<file path="config.mk">
export PLATFORM = ihp-sg13g2
export DESIGN_NAME = uart_tx_arbiter
export DESIGN_NICKNAME = d
export VERILOG_FILES = /design/src/rtl/uart_tx_arbiter.sv
export SDC_FILE = /design/constraint.sdc
export NUM_CORES = 1
export LEC_CHECK = 0
export ABC_CLOCK_PERIOD_IN_PS = 2100
export CAP_MARGIN = 25
export CORE_MARGIN = 20
export CORE_UTILIZATION = 47
export CTS_BUF_LIST = sg13g2_buf_4
export DETAILED_ROUTE_END_ITERATION = 6
export DONT_BUFFER_PORTS = 1
export GPL_ROUTABILITY_DRIVEN = 0
export SLEW_MARGIN = 20
export SYNTH_ARGS = -nofsm -noshare
export SYNTH_HDL_FRONTEND = slang
export SYNTH_SLANG_ARGS = --single-unit
</file>
<file path="constraint.sdc">
create_clock -name clk_16MHz -period 2.1 [get_ports clk_16MHz]
set_input_delay 0.105 -clock clk_16MHz [delete_from_list [all_inputs] [get_ports clk_16MHz]]
set_output_delay 0.105 -clock clk_16MHz [all_outputs]
set_load 0.005 [all_outputs]
</file>
<file path="src/rtl/uart_tx_arbiter.sv">
// Four-requester round-robin arbiter feeding one 8N1 serial transmitter.
// One byte is granted per frame; all outputs come straight from flops.
module uart_tx_arbiter #(
  parameter int unsigned BAUD_DIV = 833
) (
  input  logic        clk_16MHz,
  input  logic        rst_n,
  input  logic [3:0]  req,
  input  logic [31:0] data_in,
  output logic [3:0]  ack,
  output logic [1:0]  grant_id,
  output logic        busy,
  output logic        ser_out
);

  typedef enum logic [1:0] {
    StIdle,
    StStart,
    StData,
    StStop
  } state_e;

  localparam logic [9:0] BitEnd = 10'(BAUD_DIV - 1);

  state_e      state_q, state_d;
  logic [9:0]  cnt_q, cnt_d;
  logic [2:0]  idx_q, idx_d;
  logic [7:0]  shreg_q, shreg_d;
  logic [3:0]  ack_q, ack_d;
  logic [1:0]  grant_q, grant_d;
  logic [1:0]  last_q, last_d;
  logic        busy_q, busy_d;
  logic        ser_q, ser_d;

  logic        bit_end;
  logic        win_valid;
  logic [1:0]  win_id;
  logic [1:0]  cand;

  assign bit_end = (cnt_q == BitEnd);

  // Search starts one past the last winner, so the previous winner gets lowest priority.
  always_comb begin
    win_valid = 1'b0;
    win_id    = '0;
    cand      = '0;
    for (int i = 1; i <= 4; i++) begin
      cand = last_q + 2'(i);
      if (!win_valid && req[cand]) begin
        win_valid = 1'b1;
        win_id    = cand;
      end
    end
  end

  always_comb begin
    state_d = state_q;
    cnt_d   = bit_end ? 10'd0 : cnt_q + 10'd1;
    idx_d   = idx_q;
    shreg_d = shreg_q;
    ack_d   = '0;
    grant_d = grant_q;
    last_d  = last_q;
    busy_d  = busy_q;
    ser_d   = ser_q;

    unique case (state_q)
      StIdle: begin
        cnt_d  = '0;
        ser_d  = 1'b1;
        busy_d = 1'b0;
        if (win_valid) begin
          shreg_d = data_in[{win_id, 3'b000} +: 8];
          ack_d   = 4'b0001 << win_id;
          grant_d = win_id;
          last_d  = win_id;
          ser_d   = 1'b0;
          busy_d  = 1'b1;
          state_d = StStart;
        end
      end
      StStart: begin
        if (bit_end) begin
          idx_d   = '0;
          ser_d   = shreg_q[0];
          state_d = StData;
        end
      end
      StData: begin
        if (bit_end) begin
          shreg_d = shreg_q >> 1;
          if (idx_q == 3'd7) begin
            ser_d   = 1'b1;
            state_d = StStop;
          end else begin
            idx_d = idx_q + 3'd1;
            ser_d = shreg_q[1];
          end
        end
      end
      StStop: begin
        if (bit_end) begin
          busy_d  = 1'b0;
          ser_d   = 1'b1;
          state_d = StIdle;
        end
      end
      default: state_d = StIdle;
    endcase
  end

  always_ff @(posedge clk_16MHz or negedge rst_n) begin
    if (!rst_n) begin
      state_q <= StIdle;
      cnt_q   <= '0;
      idx_q   <= '0;
      shreg_q <= '0;
      ack_q   <= '0;
      grant_q <= '0;
      last_q  <= 2'd3;
      busy_q  <= 1'b0;
      ser_q   <= 1'b1;
    end else begin
      state_q <= state_d;
      cnt_q   <= cnt_d;
      idx_q   <= idx_d;
      shreg_q <= shreg_d;
      ack_q   <= ack_d;
      grant_q <= grant_d;
      last_q  <= last_d;
      busy_q  <= busy_d;
      ser_q   <= ser_d;
    end
  end

  assign ack      = ack_q;
  assign grant_id = grant_q;
  assign busy     = busy_q;
  assign ser_out  = ser_q;

endmodule

</file>
Word-level counts from Yosys, hierarchy flattened:

Index checks and enable logic that the tools add are counted.

* register bits after elaboration: 33
* input bits: 38
* output and inout bits: 8
* word-level logic and storage cells: 89

* add/subtract/negate cells: 5
* order comparisons: 4
* equal/unequal tests: 11
* shifts and indexed selects: 2
* multiplexer cells: 42
* reduce and logical (&&, ||, !) cells: 16

Operators by type and width (number)
* 32-bit by 6-bit variable part select with 8-bit output: 1
* 10-bit 2-to-1 mux: 2
* 2-bit 2-to-1 mux: 9
* 8-bit 2-to-1 mux: 2
* 8-bit one-hot mux with 2 select lines: 1
* 1-bit 2-to-1 mux: 15
* 2-bit by 3-bit less-than comparator with 1-bit output, second input constant: 4
* 2-bit != test, second input constant: 6
* 10-bit by 1-bit adder with 10-bit output, second input constant: 1
* 10-bit == test, second input constant: 1
* 3-bit 2-to-1 mux: 3
* 1-bit binary-select mux with 2-bit select: 4
* 4-bit 2-to-1 mux: 2
* 2-bit one-hot mux with 4 select lines: 1
* 3-bit one-hot mux with 2 select lines: 1
* 3-bit AND reduction: 2
* 2-bit nonzero test: 3
* 5-bit AND reduction: 1
* 2-bit adder, second input constant: 2
* 2-bit == test, second input constant: 2
* 1-bit one-hot mux with 4 select lines: 1
* 2-bit AND reduction: 2
* 4-bit AND reduction: 1
* 1-bit by 2-bit left shift with 4-bit output, first input constant: 1
* 8 further kinds: 12

Longest topological paths before layout:

Gate-level depths: netlist of the first run.

* depth after elaboration: 16
* gate-level depth with buffers: 8
* depth with buffers taken out: 6

Worst setup path after synthesis of the first run:

No wires, ideal clock.

* path kind: reg2reg
* start: reg cnt_q[0]
* end: reg shreg_q[0]
* setup time: 0.119 ns
* arrival time: 1.089 ns
* required time: 1.981 ns
* setup slack: 0.891 ns
* cell stages (with the launch flop): 7
* buffers on the path: 0
* clock period less this slack: 1.209 ns
* path through: dfrbpq_1 > nor4_2 > nand4_1 > o21ai_1 > and3_1 > a221oi_1 > nand2_1

* cells in the longest elaborated chain, start to end: 3

Ends and longest elaborated chain
* from (decl): RTL line 26 `logic [9:0] cnt_q, cnt_d;`
* from (signal assigned): RTL line 125 `cnt_q <= cnt_d;`
* 10-bit == test: RTL line 40 `assign bit_end = (cnt_q == BitEnd);`
* 2-bit != test (no source line)
* 3-bit AND reduction (no source line)
* to (signal assigned): RTL line 127 `shreg_q <= shreg_d;`
* to (decl): RTL line 28 `logic [7:0] shreg_q, shreg_d;`

No other way between the ends.
A chain may end at the register's enable or synchronous reset.

Final worst setup path of the first run:

* start: reg cnt_q[0]
* end: reg shreg_q[6]

Same word-level chain as after synthesis.

==> flow_summary.ini, run 1 <==
[sta]
fin_crit_sh_pct = 70.70
fin_crit_ns = 1.485
relSlewSlack_pct = 77.17
setup_tns_ns = 0
drv_fanout = 1
fmax_mhz = 673.5
finalClockSkew_ns = 0.005986
rsz0062_at_grt = false
drv_slew = 0
finalSetupViolCount = 0
worstMarginPinSlew_ns = 0.5724
finalHoldViolCount = 0

[min_path]
min_to = ack[1]
hold_start = req[0]
hold_depth = 3
hold_path.class = in2reg

[synth]
syn_area_per_cell_um2 = 16.27
ys_ff_latch = 33
yosysUniqueCellTypes = 27
syn_nets = 244
synthFlopType = dfrbpq_1
synthCells = 206
yosysWarningCount = 1
seq_area_frac_synth_pct = 48.24
syn-cell-area_um2 = 3351

[floorplanning]
die_w_um = 124.4
boundaryPins = 46
die_y_um = 124.4
initial_core_util_pct = 50.26
core_area_um2 = 6668
std_cell_rows = 21
dieArea_um2 = 15490
nWellTaps = 0

[cells_and_area]
final_cell_mix = dfrbpq_1 (33), inv_1 (24), nor2_1 (24)
nets = 260
area_growth_pct = 7.147
final_common_cell = dfrbpq_1
antenna_cells = 0
drive_gt1_share_pct = 5.286

[clocking]
postCtsSetupRepairBufs = 0
cts_buffer_depth = 2
worstSkewPairLatency_ns = 0.22
htreeDepth = 3
cts_resized = 0
cts_tree = done
ctsHoldBuffers = 3
path_clk_slew_ns = 0.04
cts_sinks = 33
numCtsBuffers = 9
cts-root-buf = buf_4

[grt]
grt_pass1_vias = 1592
grt_usage_pct = 5.815
grt_pass1_wl_um = 10010
overflow = 0
antenna_found_initial = 0
grt_max_degree = 23

[run_status]
status = complete, but fails checks
violations = max-fanout violations

[pwr]
leakagePower_nw = 208.3
total_power_mw = 1.477
vdd_ir_drop_max_v = 0.002978
p_per_area_nw_per_um2 = 411.3

[route]
viasPerCell = 6.683
wl_um = 6303
initialDrtViolationCount = 104
num_vias = 1517
wl_per_cell_um = 27.77
drc = 0
drt_pass1_iterations = 4
postRouteAntennaNets = 0

[setup_path]
worstRegToRegCells = 6
arrival_ns = 1.58
endpoint_kind = register
regToRegSetupSlack_ns = 0.62
critPathLaunchType = register
crit_fanout = 7
critPathRequiredTime_ns = 2.20
regToRegEndpoint = shreg_q[6]
path_cells = nor4_2 -> nand4_1 -> o21ai_1 -> and3_1 -> a221oi_1 -> nand2_1
crit_family = simple AND/OR/NAND/NOR gates
worst-path-buf-inv = 0
crit_cells = 6
rr_startpoint = cnt_q[0]
cp_slowest_cell = o21ai_1
cpPeakStageDelay_ns = 0.36
path_class = reg2reg

[placement]
dp_hpwl_um = 4745
placement.io_buffers = 0

[job]
drv_cap = 0
metrics by stage:
stage	std cells	area, µm²	setup WS [ns]	utilization (%)	hold slack (ns)
after floorplan	206	3351	0.8914	-	0.2020
after global placement	205	3342	0.6849	50.12	0.2151
after detailed placement	205	3342	0.6442	50.12	0.2177
after CTS	224	3560	0.6316	53.39	0.00002857
after global routing	227	3591	0.4941	53.85	0.06638
final	227	3591	0.6152	53.85	0.06079
where the power goes:
part / internal, mW / switching (mW)
logic: 0.0923 / 0.0755
registers: 0.936 / 0.0505
clock network: 0.167 / 0.156
total: 1.19 / 0.282
worst max-delay path by stage:
stage | from | endpoint | slack, ns
detailed placement | cnt_q[0] | shreg_q[6] | 0.64
floorplan | cnt_q[0] | shreg_q[0] | 0.89
finish | cnt_q[0] | shreg_q[6] | 0.62
global placement | state_q[1] | shreg_q[6] | 0.68
global route | state_q[1] | shreg_q[6] | 0.49
CTS | cnt_q[0] | shreg_q[6] | 0.63
cell type report:
| type | count | area [µm²] |
|---|---|---|
| fillers | 368 | 3077 |
| clock inverters | 7 | 38.10 |
| repair buffers | 10 | 108.9 |
| inverters | 17 | 92.53 |
| flip-flops and latches | 33 | 1617 |
| multi-input cells | 151 | 1604 |
| clock buffers | 9 | 130.6 |
cell usage after synthesis (all sizes together) (2+ instances only):
master | instances | area share (%)
dfrbpq | 33 | 48
nor2 | 24 | 5.2
o21ai | 22 | 6.0
nand2 | 18 | 3.9
inv | 17 | 2.8
a21oi | 11 | 3.1
mux2 | 11 | 6.0
a221oi | 10 | 4.3
nand2b | 8 | 2.2
and2 | 6 | 1.6
buf | 5 | 1.1
xnor2 | 5 | 2.2
xor2 | 5 | 2.2
nand3 | 4 | 1.1
nor2b | 4 | 1.1
nor3 | 4 | 1.1
a21o | 3 | 1.1
a22oi | 3 | 0.97
and3 | 3 | 1.1
nor4 | 3 | 1.6
or2 | 3 | 0.81
and4 | 2 | 0.87
state kept, by name (all words and copies together), names as in the netlist:
signal / count
ack: 4
busy: 1
cnt_q: 10
grant_id: 2
idx_q: 3
last_q: 2
ser_out: 1
shreg_q: 8
state_q: 2
worst reg2reg max path, stage delays in order (launching register included):
cell and delay [ns]:
dfrbpq_1 0.23, nor4_2 0.16, nand4_1 0.31, o21ai_1 0.36, and3_1 0.20, a221oi_1 0.04, nand2_1 0.06
cells by family after synthesis:
group           after synthesis  share of synthesized area (%)
simple gates                 80                          20.90
compound gates               49                          15.54
flops                        33                          48.24
buf+inv                      22                          3.898
mux                          12                          7.093
xor+xnor                     10                          4.331
per-layer routing:
metal | GRT usage (%) | wire, µm | vias up
Metal5 | 0 | 0 | -
Metal3 | 9.310 | 2759 | 24
Metal2 | 14.60 | 3426 | 712
Metal4 | 0 | 116 | 0
Metal1 | - | - | 781
Power figures use the tool's default switching activity.
==> run 2, diff against run 1 <==
- ABC_CLOCK_PERIOD_IN_PS: 2100 -> 1400
- clock period: 2.1 -> 1.4 ns (I/O delays scaled with it)
==> run 2 against run 1 <==
  * The flow now finishes without violations
  * Via count up 6.0%
  * Core utilization rose by 1.2 points
  * Power rose by 50%
  * Design area is 2.2% higher
  * Sequential power grew 50%
  * First-iteration DRC count up 34%
  * Global-route usage fell by 0.085 points
  * Register-to-register slack got worse by 0.53 ns
  * Die area is the same
  * Final cell count up 4.8%
  * Non-clock buffer count up 11
==> flow_summary.ini, run 2 (synthesized netlist as in run 1, its figures left out) <==
[sta]
finalClockSkew_ns = 0.004453
worstMarginPinSlew_ns = 0.2739
relSlewSlack_pct = 89.08
finalHoldViolCount = 0
drv_fanout = 0
drv_slew = 0
hold_ws_ns = 0.007587
setup_tns_ns = 0
fmax_mhz = 761.4
fin_crit_ns = 1.313
fin_crit_sh_pct = 93.81
rsz0062_at_grt = false
finalSetupViolCount = 0

[route]
wl_per_cell_um = 27.43
num_vias = 1608
initialDrtViolationCount = 139
drt_pass1_iterations = 4
viasPerCell = 6.756
postRouteAntennaNets = 0
wl_um = 6528
drc = 0

[placement]
dp_hpwl_um = 4899
placed_area_um2 = 3393
placement.io_buffers = 0

[setup_path]
regToRegEndpoint = shreg_q[1]
crit_fanout = 7
worstRegToRegCells = 8
arrival_ns = 1.42
rr_startpoint = last_q[1]
endpoint_kind = register
critPathLaunchType = register
path_class = reg2reg
regToRegSetupSlack_ns = 0.09
critPathRequiredTime_ns = 1.50

[pwr]
total_power_mw = 2.209
vdd_ir_drop_max_v = 0.003135
p_per_area_nw_per_um2 = 602.2
leakagePower_nw = 201.7

[clocking]
numCtsBuffers = 9
cts-root-buf = buf_4
cts_resized = 0
worstSkewPairLatency_ns = 0.22
cts_tree = done
path_clk_slew_ns = 0.04
cts_buffer_depth = 2
htreeDepth = 3
cts_sinks = 33

[floorplanning]
die_y_um = 124.4
std_cell_rows = 21
boundaryPins = 46
initial_core_util_pct = 50.26
die_w_um = 124.4
dieArea_um2 = 15490
nWellTaps = 0
core_area_um2 = 6668

[cells_and_area]
multiInputGateArea_um2 = 1604
final_cell_mix = dfrbpq_1 (33), inv_1 (24), nor2_1 (24)
largest_register = cnt_q
nets = 271
nFillCells = 386
drive_gt1_share_pct = 5.462
antenna_cells = 0
area_growth_pct = 9.475
utilization_pct = 55.02
final_common_cell = dfrbpq_1
regArea_um2 = 1617
finalInstanceArea_um2 = 3669
largest_reg_flops = 10

[grt]
grt_usage_pct = 5.731
grt_max_degree = 34
overflow = 0
globalRoutemetal2Util_pct = 13.97
grt_pass1_wl_um = 9684
use_metal4_pct = 0
antenna_found_initial = 0
top_usage_layer = Metal2
grt_pass1_vias = 1567
grt_use_metal3_pct = 9.492

[job]
drv_cap = 0

[min_path]
hold_start = req[0]
hold_path.class = in2reg
min_to = ack[1]
hold_depth = 3

[run_status]
status = completed
[run 2: what timing repair did]
action                     4_1_cts  5_1_grt
hold endpoints to repair        34        0
setup endpoints to repair        0       12
hold buffers                     2        0
setup buffers                    0        3
[run 2: metrics by stage]
| step | instances | setup slack [ns] |
|---|---|---|
| floorplan | 206 | 0.1914 |
| global placement | 212 | 0.1133 |
| detailed placement | 212 | 0.009996 |
| CTS | 230 | 0.009481 |
| global route | 238 | 0.001149 |
| finish | 238 | 0.08667 |
[run 2: worst max path at each step]
stage	start	endpoint	slack, ns	cells past startpoint
5_1_grt	cnt_q[1]	shreg_q[1]	0.001	7
3_5_place_dp	last_q[1]	shreg_q[1]	0.01	7
6_report	last_q[1]	shreg_q[1]	0.09	8
3_3_place_gp	last_q[1]	shreg_q[3]	0.11	6
2_1_floorplan	cnt_q[0]	shreg_q[0]	0.19	6
4_1_cts	last_q[1]	shreg_q[1]	0.009	7
[run 2: routing by layer]
metal / share of wire [%] / routed length (µm)
Metal5: 0 / 0
Metal2: 51 / 3338
Metal4: 3.4 / 224
Metal3: 45 / 2965
[run 2: area by class of cell]
cell class	count	area share, %
multi-input combinational	151	43.72
clock buffer	9	3.561
timing repair buffer	21	5.094
sequential	33	44.07
clock inverter	7	1.039
inverter	17	2.522
[run 2: power breakdown]
group          internal [mW]  switching [mW]  total (mW)
clock                  0.250           0.231       0.482
sequential              1.40          0.0733        1.48
combinational          0.142           0.109       0.250
[run 2: worst max-delay path: stages (launching register included)]
cell and delay (ns):
dfrbpq_1 0.24, mux2_1 0.18, a22oi_1 0.09, o21ai_1 0.09, buf_8 0.10, buf_1 0.09
and2_1 0.11, a221oi_1 0.20, nand2_1 0.08
==> run 3, diff against run 2 <==
- PLACE_DENSITY: not set -> 0.63
==> run 3 against run 2 <==
  * Register-to-register slack better by 0.02 ns
  * Via count is 4.0% lower
  * Design area hardly changed
  * Sequential share of layout area hardly changed
  * Power is 0.69% higher
  * Clock-buffer cell count stayed put
  * First-iteration DRC count is 12% lower
  * Clock skew is 0.00051 ns lower
  * Maximum frequency is 1.6% higher
  * Core utilization is 0.054 points higher
  * Largest power group unchanged
  * Non-clock buffer count is 2 higher
==> flow_summary.ini, run 3 (synthesized netlist as in run 1, its figures left out) <==
[route]
top_layer_used = Metal4
drt_pass1_iterations = 4
drt-metal2-wl_um = 3310
wl_metal4_um = 254
wl_per_cell_um = 27.31
drc = 0
initialDrtViolationCount = 122
viasPerCell = 6.429
postRouteAntennaNets = 0
route.metal3.wl_um = 2990
wl_um = 6555
num_vias = 1543

[sta]
finalClockSkew_ns = 0.003943
worstMarginPinSlew_ns = 0.2686
setup_tns_ns = 0
hold_ws_ns = 0.03810
fin_crit_ns = 1.293
finalHoldViolCount = 0
rsz0062_at_grt = false
drv_fanout = 0
fin_crit_sh_pct = 92.33
fmax_mhz = 773.6
relSlewSlack_pct = 89.29
finalSetupViolCount = 0
setup_ws_ns = 0.1074
drv_slew = 0

[placement]
post-place-ws_ns = 0.02279
placement.io_buffers = 0
placed_area_um2 = 3409
dp_hpwl_um = 4914

[job]
drv_cap = 0

[clocking]
htreeDepth = 3
cts-root-buf = buf_4
numCtsBuffers = 9
cts_sinks = 33
worstSkewPairLatency_ns = 0.22
cts_tree = done
path_clk_slew_ns = 0.04
cts_buffer_depth = 2
cts_resized = 0

[setup_path]
worst-path-buf-inv = 3
worstRegToRegCells = 8
crit_family = simple AND/OR/NAND/NOR gates
path_cells = nor4_2 -> nand4_1 -> buf_2 -> buf_1 -> inv_1 -> a21oi_2 -> a221oi_1 -> nand2_1
cpPeakStageDelay_ns = 0.22
endpoint_kind = register
arrival_ns = 1.40
path_class = reg2reg
critPathRequiredTime_ns = 1.51
critPathLaunchType = register
crit_cells = 8
cp_slowest_cell = dfrbpq_1
crit_fanout = 8

[grt]
grt_usage_pct = 5.939
antenna_found_initial = 0
grt_pass1_wl_um = 10090
grt_pass1_vias = 1598
grt_max_degree = 34
overflow = 0

[floorplanning]
die_y_um = 124.4
nWellTaps = 0
core_area_um2 = 6668
initial_core_util_pct = 50.26
die_w_um = 124.4
boundaryPins = 46
dieArea_um2 = 15490
std_cell_rows = 21

[cells_and_area]
finalInstanceArea_um2 = 3672
final_cell_mix = dfrbpq_1 (33), inv_1 (24), nor2_1 (24)
drive_gt1_share_pct = 6.250
area_growth_pct = 9.583
nets = 273
largest_reg_flops = 10
final_common_cell = dfrbpq_1
antenna_cells = 0
largest_register = cnt_q

[min_path]
hold_path.class = in2reg
hold_depth = 3

[pwr]
leakagePower_nw = 201.1
total_power_mw = 2.224
vdd_ir_drop_max_v = 0.003445
p_per_area_nw_per_um2 = 605.7

[run_status]
status = completed
## run 3: worst paths after layout
check	start	endpoint	slack, ns
min reg2reg	shreg_q[5]	shreg_q[5]	0.29
max in group asynchronous	rst_n	shreg_q[6]	0.35
min in group asynchronous	rst_n	state_q[0]	0.49
min	req[0]	ack[1]	0.04
max reg2reg	cnt_q[1]	shreg_q[0]	0.11
max	cnt_q[1]	shreg_q[0]	0.11
## run 3: what timing repair did
item                       CTS  global route
setup buffers                2             1
pin swaps                    1             1
hold endpoints to repair    34             0
setup endpoints to repair    1             9
hold buffers                 2             0
## run 3: cell type report
class,instances,area [µm²]
Clock buffer,9,130.6
Clock inverter,7,38.10
Fill cell,382,2996
Inverter,17,92.53
Multi-Input combinational cell,151,1604
Sequential cell,33,1617
Timing Repair Buffer,23,190.5
## run 3: power by group
| part | switching, mW | internal, mW |
|---|---|---|
| registers | 0.0714 | 1.40 |
| logic | 0.113 | 0.140 |
| clock network | 0.246 | 0.250 |
| total | 0.430 | 1.79 |
## run 3: worst reg2reg max path: stages (launching register included)
cell      delay (ns)
dfrbpq_1        0.22
nor4_2          0.15
nand4_1         0.12
buf_2           0.12
buf_1           0.10
inv_1           0.07
a21oi_2         0.14
a221oi_1        0.19
nand2_1         0.07
## run 3: per-layer routing
metal,track usage (%),vias up
Metal1,-,808
Metal2,14.93,695
Metal3,9.492,40
Metal4,0,0
Metal5,0,-
## run 3: metrics by stage
step,util [%],cells
after floorplan,-,206
final,55.07,240
after detailed placement,51.13,214
after CTS,54.39,234
after global routing,55.07,240
after global placement,51.13,214
